File: src/rtl/spi_pkg.sv
// -----------------------------------------------------------------------------
// spi_pkg
// Shared definitions for the SPI mode 3 byte master.
//   - spi_state_e : transaction FSM encoding
//   - SPI_BITS    : bits per transaction
//   - SCLK_IDLE / SS_IDLE : mode 3 idle levels of the bus pins
//   - cnt_width() : counter width for a modulus (at least 1 bit)
// -----------------------------------------------------------------------------
package spi_pkg;

    localparam int unsigned SPI_BITS  = 8;
    localparam logic        SCLK_IDLE = 1'b1;
    localparam logic        SS_IDLE   = 1'b1;

    typedef enum logic [2:0] {
        ST_IDLE,
        ST_SETUP,
        ST_LOW,
        ST_HIGH,
        ST_HOLD,
        ST_GAP
    } spi_state_e;

    function automatic int unsigned cnt_width(input int unsigned n);
        return (n > 1) ? $clog2(n) : 1;
    endfunction

endpackage

File: src/rtl/spi_clk_div.sv
// -----------------------------------------------------------------------------
// spi_clk_div
// SCLK half-period counter. Counts 0..CLK_DIV-1 and raises `tick` on the
// last count; the count wraps to 0 on tick, so every FSM state change (which
// only happens on tick) restarts the half period from 0.
//   sysClk   : system clock
//   usrReset : synchronous active-high reset
//   clear    : hold the count at 0 (used while the FSM is idle)
//   tick     : high during the last cycle of a half period
// -----------------------------------------------------------------------------
module spi_clk_div
    import spi_pkg::*;
#(
    parameter int unsigned CLK_DIV = 8
) (
    input  logic sysClk,
    input  logic usrReset,
    input  logic clear,
    output logic tick
);

    localparam int unsigned          CNT_W    = cnt_width(CLK_DIV);
    localparam logic [CNT_W-1:0]     CNT_LAST = CNT_W'(CLK_DIV - 1);

    logic [CNT_W-1:0] r_cnt;

    assign tick = (r_cnt == CNT_LAST);

    always_ff @(posedge sysClk) begin
        if (usrReset || clear || tick) begin
            r_cnt <= '0;
        end else begin
            r_cnt <= r_cnt + 1'b1;
        end
    end

endmodule

File: src/rtl/spi_master_byte.sv
// -----------------------------------------------------------------------------
// spi_master_byte
// SPI mode 3 (CPOL=1, CPHA=1) master moving one byte per transaction,
// MSB first. A byte is accepted on txValid && txReady; SS, SCLK and MOSI are
// driven from registers, MISO is resynchronised and shifted into the same
// register that shifts the transmit byte out.
//   sysClk   in   system clock
//   usrReset in   synchronous active-high reset (abandons any transfer)
//   txValid  in   byte on `tx` is offered
//   txReady  out  idle, a byte is accepted this cycle
//   tx       in   byte to transmit, captured on accept
//   rxValid  out  one-cycle pulse, `rx` holds a new byte
//   rx       out  last received byte
//   SCLK     out  SPI clock, idles high
//   MOSI     out  master out, changes on SCLK falling edges, idles high
//   MISO     in   slave out, asynchronous, sampled on SCLK rising edges
//   SS       out  slave select, active low
// Parameter CLK_DIV: SCLK half period in sysClk cycles (4 or more).
// -----------------------------------------------------------------------------
module spi_master_byte
    import spi_pkg::*;
#(
    parameter int unsigned CLK_DIV = 8
) (
    input  logic                sysClk,
    input  logic                usrReset,
    input  logic                txValid,
    output logic                txReady,
    input  logic [SPI_BITS-1:0] tx,
    output logic                rxValid,
    output logic [SPI_BITS-1:0] rx,
    output logic                SCLK,
    output logic                MOSI,
    input  logic                MISO,
    output logic                SS
);

    localparam int unsigned      BIT_W    = cnt_width(SPI_BITS);
    localparam logic [BIT_W-1:0] BIT_LAST = BIT_W'(SPI_BITS - 1);

    spi_state_e          r_state;
    spi_state_e          w_next;

    logic                w_tick;
    logic                w_div_clear;
    logic                w_accept;
    logic                w_fall;
    logic                w_rise;
    logic                w_end;

    logic [SPI_BITS-1:0] r_shift;
    logic [SPI_BITS-1:0] r_rx;
    logic [BIT_W-1:0]    r_bit_cnt;
    logic                r_bit_done;
    logic                r_sclk;
    logic                r_ss;
    logic                r_mosi;
    logic                r_rxv;
    logic                r_miso_meta;
    logic                r_miso_sync;

    // The divider only needs holding while idle: all other state changes
    // happen on tick, which already wraps the count.
    assign w_div_clear = (r_state == ST_IDLE);

    spi_clk_div #(
        .CLK_DIV (CLK_DIV)
    ) u_clk_div (
        .sysClk   (sysClk),
        .usrReset (usrReset),
        .clear    (w_div_clear),
        .tick     (w_tick)
    );

    // MISO is asynchronous to sysClk.
    always_ff @(posedge sysClk) begin
        if (usrReset) begin
            r_miso_meta <= 1'b0;
            r_miso_sync <= 1'b0;
        end else begin
            r_miso_meta <= MISO;
            r_miso_sync <= r_miso_meta;
        end
    end

    always_ff @(posedge sysClk) begin
        if (usrReset) begin
            r_state <= ST_IDLE;
        end else begin
            r_state <= w_next;
        end
    end

    // The eighth rising edge enters HOLD directly, so HOLD doubles as the
    // last SCLK-high half period; this keeps SS low for exactly 17 half
    // periods and the byte period at 18*CLK_DIV+1.
    always_comb begin
        w_next   = r_state;
        w_accept = 1'b0;
        w_fall   = 1'b0;
        w_rise   = 1'b0;
        w_end    = 1'b0;
        txReady  = 1'b0;
        case (r_state)
            ST_IDLE: begin
                txReady = 1'b1;
                if (txValid) begin
                    w_accept = 1'b1;
                    w_next   = ST_SETUP;
                end
            end
            ST_SETUP: begin
                if (w_tick) begin
                    w_fall = 1'b1;
                    w_next = ST_LOW;
                end
            end
            ST_LOW: begin
                if (w_tick) begin
                    w_rise = 1'b1;
                    w_next = r_bit_done ? ST_HOLD : ST_HIGH;
                end
            end
            ST_HIGH: begin
                if (w_tick) begin
                    w_fall = 1'b1;
                    w_next = ST_LOW;
                end
            end
            ST_HOLD: begin
                if (w_tick) begin
                    w_end  = 1'b1;
                    w_next = ST_GAP;
                end
            end
            ST_GAP: begin
                if (w_tick) begin
                    w_next = ST_IDLE;
                end
            end
            default: begin
                w_next = ST_IDLE;
            end
        endcase
    end

    // Bus pins, shift register and bit counter. The bit counter counts
    // falling edges; the done flag marks that the last bit is on the wire.
    always_ff @(posedge sysClk) begin
        if (usrReset) begin
            r_sclk     <= SCLK_IDLE;
            r_ss       <= SS_IDLE;
            r_mosi     <= 1'b1;
            r_rxv      <= 1'b0;
            r_rx       <= '0;
            r_shift    <= '0;
            r_bit_cnt  <= '0;
            r_bit_done <= 1'b0;
        end else begin
            r_rxv <= w_end;
            if (w_accept) begin
                r_shift    <= tx;
                r_ss       <= ~SS_IDLE;
                r_bit_cnt  <= '0;
                r_bit_done <= 1'b0;
            end
            if (w_fall) begin
                r_sclk    <= ~SCLK_IDLE;
                r_mosi    <= r_shift[SPI_BITS-1];
                r_bit_cnt <= r_bit_cnt + 1'b1;
                if (r_bit_cnt == BIT_LAST) begin
                    r_bit_done <= 1'b1;
                end
            end
            if (w_rise) begin
                r_sclk  <= SCLK_IDLE;
                r_shift <= {r_shift[SPI_BITS-2:0], r_miso_sync};
            end
            if (w_end) begin
                r_ss   <= SS_IDLE;
                r_mosi <= 1'b1;
                r_rx   <= r_shift;
            end
        end
    end

    assign SCLK    = r_sclk;
    assign SS      = r_ss;
    assign MOSI    = r_mosi;
    assign rxValid = r_rxv;
    assign rx      = r_rx;

endmodule

File: config.mk
export PLATFORM = asap7
export DESIGN_NAME = spi_master_byte
export DESIGN_NICKNAME = d
export VERILOG_FILES = /design/src/rtl/spi_pkg.sv /design/src/rtl/spi_clk_div.sv /design/src/rtl/spi_master_byte.sv
export SDC_FILE = /design/constraint.sdc
export NUM_CORES = 1
export LEC_CHECK = 0
export BUFFER_PORTS_ARGS = -buffer_cell BUFx2_ASAP7_75t_R
export CAP_MARGIN = 20
export CORE_UTILIZATION = 58
export CORNER = TC
export CTS_BUF_LIST = BUFx4_ASAP7_75t_R BUFx8_ASAP7_75t_R
export CTS_CLUSTER_SIZE = 12
export DETAILED_ROUTE_END_ITERATION = 10
export HOLD_SLACK_MARGIN = 12.0
export PLACE_DENSITY = 0.92
export SETUP_SLACK_MARGIN = 15.0
export SYNTH_ARGS = -nofsm -noshare
export SYNTH_HDL_FRONTEND = slang
export SYNTH_HIERARCHICAL = 1
export SYNTH_MINIMUM_KEEP_SIZE = 0
export SYNTH_SLANG_ARGS = --single-unit
File: constraint.sdc
# times in ps, capacitances in fF
create_clock -name sysClk -period 370 [get_ports sysClk]
set_clock_uncertainty 20 [all_clocks]
set_input_delay 18.5 -clock sysClk [delete_from_list [all_inputs] [get_ports sysClk]]
set_output_delay 18.5 -clock sysClk [all_outputs]
set_load 1 [all_outputs]
# After elaboration in Yosys (flattened, before gate mapping)
# Cells that the tools add are included.
# classes
muxes,21
n_reduce_logical,9
n_eq_ne,12
add_sub_neg,2
# ops
op,n
$mux W3,8
$mux W8,2
$pmux W3 S5,1
$eq A3 B3 Y1 const B,4
$mux W1,10
$ne A2 B1 Y1 const B,4
$add A3 B1 Y3 const B,2
$eq A3 B2 Y1 const B,2
$reduce_or A2 Y1,3
$reduce_and A5 Y1,1
$reduce_bool A2 Y1,2
$eq A3 B1 Y1 const B,1
$logic_not A3 Y1,1
$logic_or A1 B1 Y1,2
$ne A2 B2 Y1 const B,1
# word_totals
ff_bits,32

# Logic depth before layout (Yosys ltp)
# Gate-level depths: netlist of run 1.
# logic_depth
word_depth,5
depth_mapped,7
depth_no_buf,6

# Cells and area by module
# Netlist of run 1, hierarchy kept.
# by_module_without_submodules
mod,cells_each,n_inst,area_each_um2
spi_master_byte,141,1,19.435
spi_clk_div,11,1,1.662

# Worst setup path after synthesis of run 1
# OpenSTA, ideal clock, no wires.
# synth_path
path_kind,reg-to-reg
start,register u_clk_div.r_cnt[0]
end,register r_bit_done
arrival_time_ps,242.2
setup_slack_ps,89.9
n_path_buf,0
required_ps,332.1
stages_incl_launch_ff,7
path_cell_list,DFFHQNx1 -> OR3x1 -> INVx1 -> INVx1 -> OR5x1 -> OAI22x1 -> AND2x2
# synth_via
elab_chain_len,4
# synth_rtl
element,line_no,source
from (decl),spi_clk_div.sv:25,logic [CNT_W-1:0] r_cnt;
from (signal assigned),spi_clk_div.sv:33,r_cnt <= r_cnt + 1'b1;
$eq A3 B3 Y1,spi_clk_div.sv:27,assign tick = (r_cnt == CNT_LAST);
net w_tick,spi_master_byte.sv:44,logic w_tick;
$mux W1,"spi_master_byte.sv:113, spi_master_byte.sv:125",
$mux W1,n/a,
$mux W1,spi_master_byte.sv:167,if (w_fall) begin
to (signal assigned),spi_master_byte.sv:158,r_bit_done <= 1'b0;
to (signal assigned),spi_master_byte.sv:165,r_bit_done <= 1'b0;
to (signal assigned),spi_master_byte.sv:172,r_bit_done <= 1'b1;
to (decl),spi_master_byte.sv:54,logic r_bit_done;
# The timed path passes the listed nets, and every way through them passes these cells.
# A chain may end at the register's enable or synchronous reset.

# Worst setup path after layout of run 1
# layout_path
start,register u_clk_div.r_cnt[0]
end,register r_shift[7]
# layout_via
elab_chain_len,4
elab_cells_between_ends,5
cone_classes,eq/ne: 1; mux: 3; reduce/logical: 1
# layout_rtl
element,line_no,source
$eq A3 B3 Y1 *,spi_clk_div.sv:27,
net w_tick,spi_master_byte.sv:44,
$mux W1 *,spi_master_byte.sv:119,if (w_tick) begin
$mux W1 *,spi_master_byte.sv:104,case (r_state)
$mux W8 / $reduce_bool A2 Y1 (equally long branches),n/a,
to (signal assigned),spi_master_byte.sv:162,r_shift <= tx;
to (signal assigned),spi_master_byte.sv:177,"r_shift <= {r_shift[SPI_BITS-2:0], r_miso_sync};"
to (decl),spi_master_byte.sv:51,logic [SPI_BITS-1:0] r_shift;
# Mark *: on every way through the listed nets, which the timed path passes. The rest lies on a longest branch.

==> results.md, run 1 <==
- Status: finished clean
- Root Buffer: BUFx4
- P&R area growth vs syn: 25.99%
- Crit path max fanout: 18
- Unrepaired setup endpoints after global routing: no
- Num CTS Buffers: 5
- Number of nets in the layout: 226
- Post_cts resized: 0
- GRT Resource Usage Total: under 10%
- Tightest Pin Transition: 102.7 ps
- WL M3: 203 µm
- Final setup fails: 0
- Post-synth top area share: 44.23%
- Die height: 8.031 µm
- Tcrit/Tclk final: 83.79%
- Required @ worst endpoint: 393 ps
- Hold crit path type: input port to register
- I/O Pins: 25
- Fmax: 3226 MHz
- Synth warnings: 33
- H-tree depth: 2
- Vias: 1,512
- Area contributors post-synth: DFFHQNx1, OAI22x1, INVx1, AOI22x1, BUFx6f
- Yosys reg bits: 32
- Tot Pwr: 0.0002268 W
- Mean routed wirelength per cell: 1.500 µm
- I/O Buffers: 24
- M4 wire len: about 36 µm
- Largest net degree at the start of global routing: 19
- CP Data Arrival Time: approximately 330 ps
- Sink Count: 32
- Internal power: ~0.00017 W
- Ys async rst share: 0%
- Initial drt markers: 30
- Vias in the first global route: 1,465
- Fin. max-slew vios: 0
- Power share of the clock group: 33.1%
- Syn Std Cell Area: between 20 and 25 µm²
- Min Tclk post-route: roughly 310 ps
- Max IR drop VDD: 2.821 mV
- TNS Setup: 0 ps
- Routed Antenna Nets: 0
- Drt pass-1 iters: 3
- Switching power: about 0.000057 W
- Cell taking the most area after synthesis: DFFHQNx1
- Global route total overflow: 0
- Power share of the sequential group: 50.5%
- Max Cap Viol: 0
- Syn avg cell area: 0.1388 µm²
- Rel. slew slack: 67.92%
- Die area: roughly 64 µm²
- Worst-Skew Late Latency: 54 ps
- Area of the multi-input gates: 8.996 µm²
- Final WS setup: 59.99 ps
- Sequential area share after synthesis: 44.23%
- Reg2reg path depth: 8
- Pwr/cell area: roughly 8500 nW/µm²
- Final-layout fill cell count: 163
- Critical path start-end classification: register to register
- Placed insts: 212
- FF+latch area: 9.331 µm²
- CTS max path bufs: 2
- Worst hold stages: 5
- Global-route wire length before repair: 649 µm
- Vias/cell: 5.860
- GPL Wtd Cong: ~0.47
- Layout Cells excl Fill: 258
- TritonCTS clock tree: done
- Highest metal used: M5
- Hold_ws: 23.92 ps
- Clk slew on worst S/H paths: about 19 ps
- Crit end category: register
- Synthesized net count: 164
- Logic pwr share: 16.4%
- Share of layout cells above drive strength 1: 42.99%
- Dpl hpwl: between 200 and 250 µm
- # DRC: 0
- Setup Buffers After CTS: 0
- Synth Flop Type: DFFHQNx1
- Netlist cell types: 28
- Post-Syn Instances: 152
- Endpoints failing hold: 0
- WL M2: roughly 130 µm
- Core area: between 30 and 40 µm²
- Most frequent cell after synthesis: DFFHQNx1
- Initial core utilization: 59.25%
- Ant. Diodes: 0
- Site Rows: 22
- Sw frac: 25.21%
- Most frequent cells after synthesis: DFFHQNx1, INVx1, OR3x1, OAI22x1, AOI21x1
- Chip Width: 8.031 µm
- Place WS: 77.21 ps
- Leak Pwr: 23.77 nW
- WL final: 387 µm
- Startpoint Class: register
[cell families after synthesis]
kind of cell | Yosys count | synth area share [%]
flops | 32 | 44.23
compound gates | 39 | 23.57
simple gates | 40 | 18.24
xor+xnor | 1 | 0.8293
buf+inv | 40 | 13.13
[registers in the layout, indices dropped and copies added, names as in the netlist]
| signal | cells |
|---|---|
| r_bit_done | 1 |
| r_miso_meta | 1 |
| MOSI | 1 |
| r_shift | 8 |
| rxValid | 1 |
| rx | 8 |
| SCLK | 1 |
| SS | 1 |
| r_bit_cnt | 3 |
| r_miso_sync | 1 |
| u_clk_div/r_cnt | 3 |
| r_state | 3 |
[power groups by stage]
stage                     Clock (W)  Sequential, W  Combinational, W
final                     0.0000752       0.000115         0.0000371
after global routing      0.0000790       0.000115         0.0000387
after CTS                 0.0000750       0.000114         0.0000363
after detailed placement          0       0.000118         0.0000279
after global placement            0       0.000118         0.0000275
after floorplan                   0       0.000116         0.0000310
[what timing repair did]
action | 4_1_cts | 5_1_grt
hold buffers | 38 | 1
setup endpoints to repair | 0 | 0
endpoints found under the hold margin | 18 | 1
[placed cells by master (no fill, tap or decap), types with 2 or more instances in the layout]
cell type / instances
NOR2x1: 5
AND4x1: 3
AND2x2: 5
BUFx4: 5
BUFx8: 2
OAI22x1: 9
OA21x2: 5
OA211x2: 2
NAND2x1: 6
AOI221x1: 2
INVx1: 29
AOI22x1: 7
BUFx3: 2
OR3x1: 11
AOI21x1: 8
BUFx2: 63
AO21x1: 5
DFFHQNx1: 32
AND3x1: 2
OR2x2: 2
[worst paths after layout]
check                                                   start                       to  slack, ps
worst max-delay path            u_clk_div/r_cnt[0]$_SDFF_PP0_  r_shift[7]$_SDFFE_PP0P_         60
worst min-delay path                                 usrReset  r_shift[2]$_SDFFE_PP0P_         24
worst max register to register  u_clk_div/r_cnt[0]$_SDFF_PP0_  r_shift[7]$_SDFFE_PP0P_         60
worst min register to register         r_miso_meta$_SDFF_PP0_   r_miso_sync$_SDFF_PP0_         28
[critical path, stage by stage (launching register included)]
cell and delay [ps]:
DFFHQNx1 68, OR3x1 39, INVx1 24, AND4x1 34, BUFx3 37, AOI22x1 18, BUFx2 24, AOI21x1 10
BUFx2 21
[stage by stage]
step	utilization (%)	cell area (µm²)
finish	74.65	26.58
global route	74.65	26.58
CTS	74.45	26.51
detailed placement	64.25	22.88
global placement	64.25	22.88
floorplan	-	21.10
[final cells by class]
class | instances | share of cell area, %
Sequential cell | 32 | 35.11
Clock buffer | 7 | 3.236
Multi-Input combinational cell | 80 | 33.85
Timing Repair Buffer | 65 | 17.94
Inverter | 30 | 5.047
Tap cell | 44 | 4.827
[layer usage]
layer | vias up | GRT usage, %
M1 | 624 | -
M2 | 789 | 15.40
M3 | 77 | 16.67
M4 | 22 | 3.587
M5 | 0 | 2.974
M6 | 0 | 0
M7 | - | 0
Power figures use the tool's default switching activity.
==> inputs of run 2 (changes only) <==
- CORE_UTILIZATION: 58 -> 53
- PLACE_DENSITY: 0.92 -> 0.89
- clock period: 370 -> 280 ps (I/O delays scaled with it)
==> run 2 against run 1 <==
Compared with the run above: combinational power up 51%; sequential power up 30%; cell count up 6.2%; utilization down 3.0 points; via count up 7.0%; sequential share of layout area down 1.6 points; total power up 28%; die area up 7.0%; cell area up 4.9%; register-to-register slack worse by 40 ps; non-clock buffer count up 13; first-iteration DRC count down 40%; critical path type unchanged; critical endpoint is now r_shift[6]$_SDFFE_PP0P_; largest cell class unchanged; largest power group unchanged; highest routed layer unchanged.
==> results.md, run 2 (synthesis gave the netlist of run 1 again) <==
- Vias in the first global route: 1,569
- Cell area after layout: 27.88 µm²
- Required @ worst endpoint: 302 ps
- FF-to-FF Start: u_clk_div/r_cnt[2]$_SDFF_PP0_
- GRT Max-Usage Layer: M3
- H-tree depth: 2
- Final setup fails: 0
- WL final: 418 µm
- Layout Cells excl Fill: 274
- Critical path start-end classification: register to register
- M4 usage: between 3 and 4%
- Global-route wire length before repair: 657 µm
- Endpoints failing hold: 0
- Worst hold stages: 5
- TNS Setup: 0 ps
- Hold crit path type: input port to register
- CP Cell Sequence: OR3x1, INVx2, AND4x1, BUFx6f, AOI22x1, BUFx2, AOI21x1
- Worst path top cell family by delay: simple AND/OR/NAND/NOR gates
- Most frequent cells in the layout: BUFx2, DFFHQNx1, INVx1
- Commonest non-fill, non-tap cell in the layout: BUFx2
- Placed insts: roughly 220
- Logic pwr share: around a fifth
- Share of layout cells above drive strength 1: 47.81%
- Tcrit/Tclk final: 92.89%
- Grt M3 use: roughly 18%
- Die area: 69.04 µm²
- # DRC: 0
- Rel. slew slack: 69.79%
- Initial core utilization: 54.24%
- Max IR drop VDD: approximately 4.1 mV
- CP max stage cell: DFFHQNx1
- Leak Pwr: 25.97 nW
- Tightest Pin Transition: just under 100 ps
- Fin. max-slew vios: 0
- Power share of the sequential group: 51.1%
- Fmax: 3845 MHz
- Min-Delay Endpoint: r_shift[1]$_SDFFE_PP0P_
- M4 wire len: 36 µm
- M2 GRT Util: 13.60%
- Startpoint Class: register
- Stages on the worst setup path: 7
- Worst-Skew Late Latency: 55 ps
- Crit path max fanout: 14
- Core area: 38.90 µm²
- WL M2: between 100 and 150 µm
- Power share of the clock group: 29.6%
- Tot Pwr: 0.0002906 W
- Global route total overflow: 0
- Internal power: 0.0002072 W
- WL M3: 230 µm
- Vias: around 1,600
- Root Buffer: BUFx4
- Mean routed wirelength per cell: between 1.5 and 2 µm
- R2r endpoint: r_shift[6]$_SDFFE_PP0P_
- Clk slew on worst S/H paths: 21 ps
- P&R area growth vs syn: 32.14%
- Ant. Diodes: 0
- Number of nets in the layout: 239
- Placed Instance Area: 23.52 µm²
- Routed Antenna Nets: 0
- Worst Hold Launch: tx[1]
- R2R Setup Slk: 20 ps
- Buffers and inverters on the worst path: 3
- Unrepaired setup endpoints after global routing: no
- GRT Resource Usage Total: between 7 and 8%
- Pwr/cell area: about 10,000 nW/µm²
- Site Rows: 23
- CP Data Arrival Time: 282 ps
- GPL Wtd Cong: roughly 0.47
- Die height: 8.309 µm
- Crit end category: register
- Delay of the slowest critical-path stage: about 59 ps
- Chip Width: 8.309 µm
- Reg2reg path depth: 7
- Sw frac: 28.68%
- Num CTS Buffers: 5
- Status: finished clean
- Max Cap Viol: 0
- CTS max path bufs: 2
- I/O Buffers: 24
- Sink Count: 32
- Initial drt markers: 18
- Switching power: 0.00008332 W
- Drt pass-1 iters: 2
- TritonCTS clock tree: done
- Vias/cell: 5.905
- I/O Pins: 25
- Largest net degree at the start of global routing: 19
- Min Tclk post-route: 260.1 ps
- Dpl hpwl: 259.9 µm
## run 2: worst max path at each step
stage	start	end	slack (ps)
after floorplan	u_clk_div/r_cnt[0]$_SDFF_PP0_	r_bit_done$_SDFF_PP0_	17
after global placement	u_clk_div/r_cnt[2]$_SDFF_PP0_	r_bit_done$_SDFF_PP0_	24
after detailed placement	u_clk_div/r_cnt[2]$_SDFF_PP0_	r_bit_done$_SDFF_PP0_	21
after CTS	u_clk_div/r_cnt[2]$_SDFF_PP0_	r_shift[6]$_SDFFE_PP0P_	21
after global routing	u_clk_div/r_cnt[2]$_SDFF_PP0_	r_shift[6]$_SDFFE_PP0P_	14
final	u_clk_div/r_cnt[2]$_SDFF_PP0_	r_shift[6]$_SDFFE_PP0P_	20
## run 2: per-stage QoR
step	utilization (%)	setup slack, ps	hold slack, ps
floorplan	-	17.50	0.04616
CTS	70.20	20.99	21.49
global route	71.66	14.11	22.74
global placement	60.46	24.12	16.97
finish	71.66	19.91	22.29
detailed placement	60.46	20.70	16.78
## run 2: worst min-delay path: cells and delay by family
kind	cells	cell delay [ps]
AO/OA/AOI/OAI	2	47
buffers and inverters	2	32
AND/OR/NAND/NOR	1	18
## run 2: metal layers
layer	vias to the layer above	share of wire, %
M7	-	0
M3	81	55
M4	19	8.6
M1	651	-
M5	0	4.8
M2	867	31
M6	0	0
## run 2: layout make-up
cell class	count	area (µm²)
Tap cell	46	1.341
Inverter	30	1.371
Fill cell	164	11.02
Sequential cell	32	9.331
Multi-Input combinational cell	80	9.010
Clock inverter	3	0.2187
Clock buffer	5	0.5103
Timing Repair Buffer	78	6.094
## run 2: timing repair
action	4_1_cts	5_1_grt
hold buffers	42	0
setup buffers	0	5
endpoints found under the setup margin	0	4
endpoints found under the hold margin	20	0
resized for setup	0	1
## run 2: power by group through the flow
stage / Clock [W] / Combinational (W) / Sequential, W
3_3_place_gp: 0 / 0.0000428 / 0.000154
6_report: 0.0000861 / 0.0000559 / 0.000149
4_1_cts: 0.0000866 / 0.0000550 / 0.000148
2_1_floorplan: 0 / 0.0000409 / 0.000153
3_5_place_dp: 0 / 0.0000438 / 0.000154
5_1_grt: 0.0000904 / 0.0000582 / 0.000149
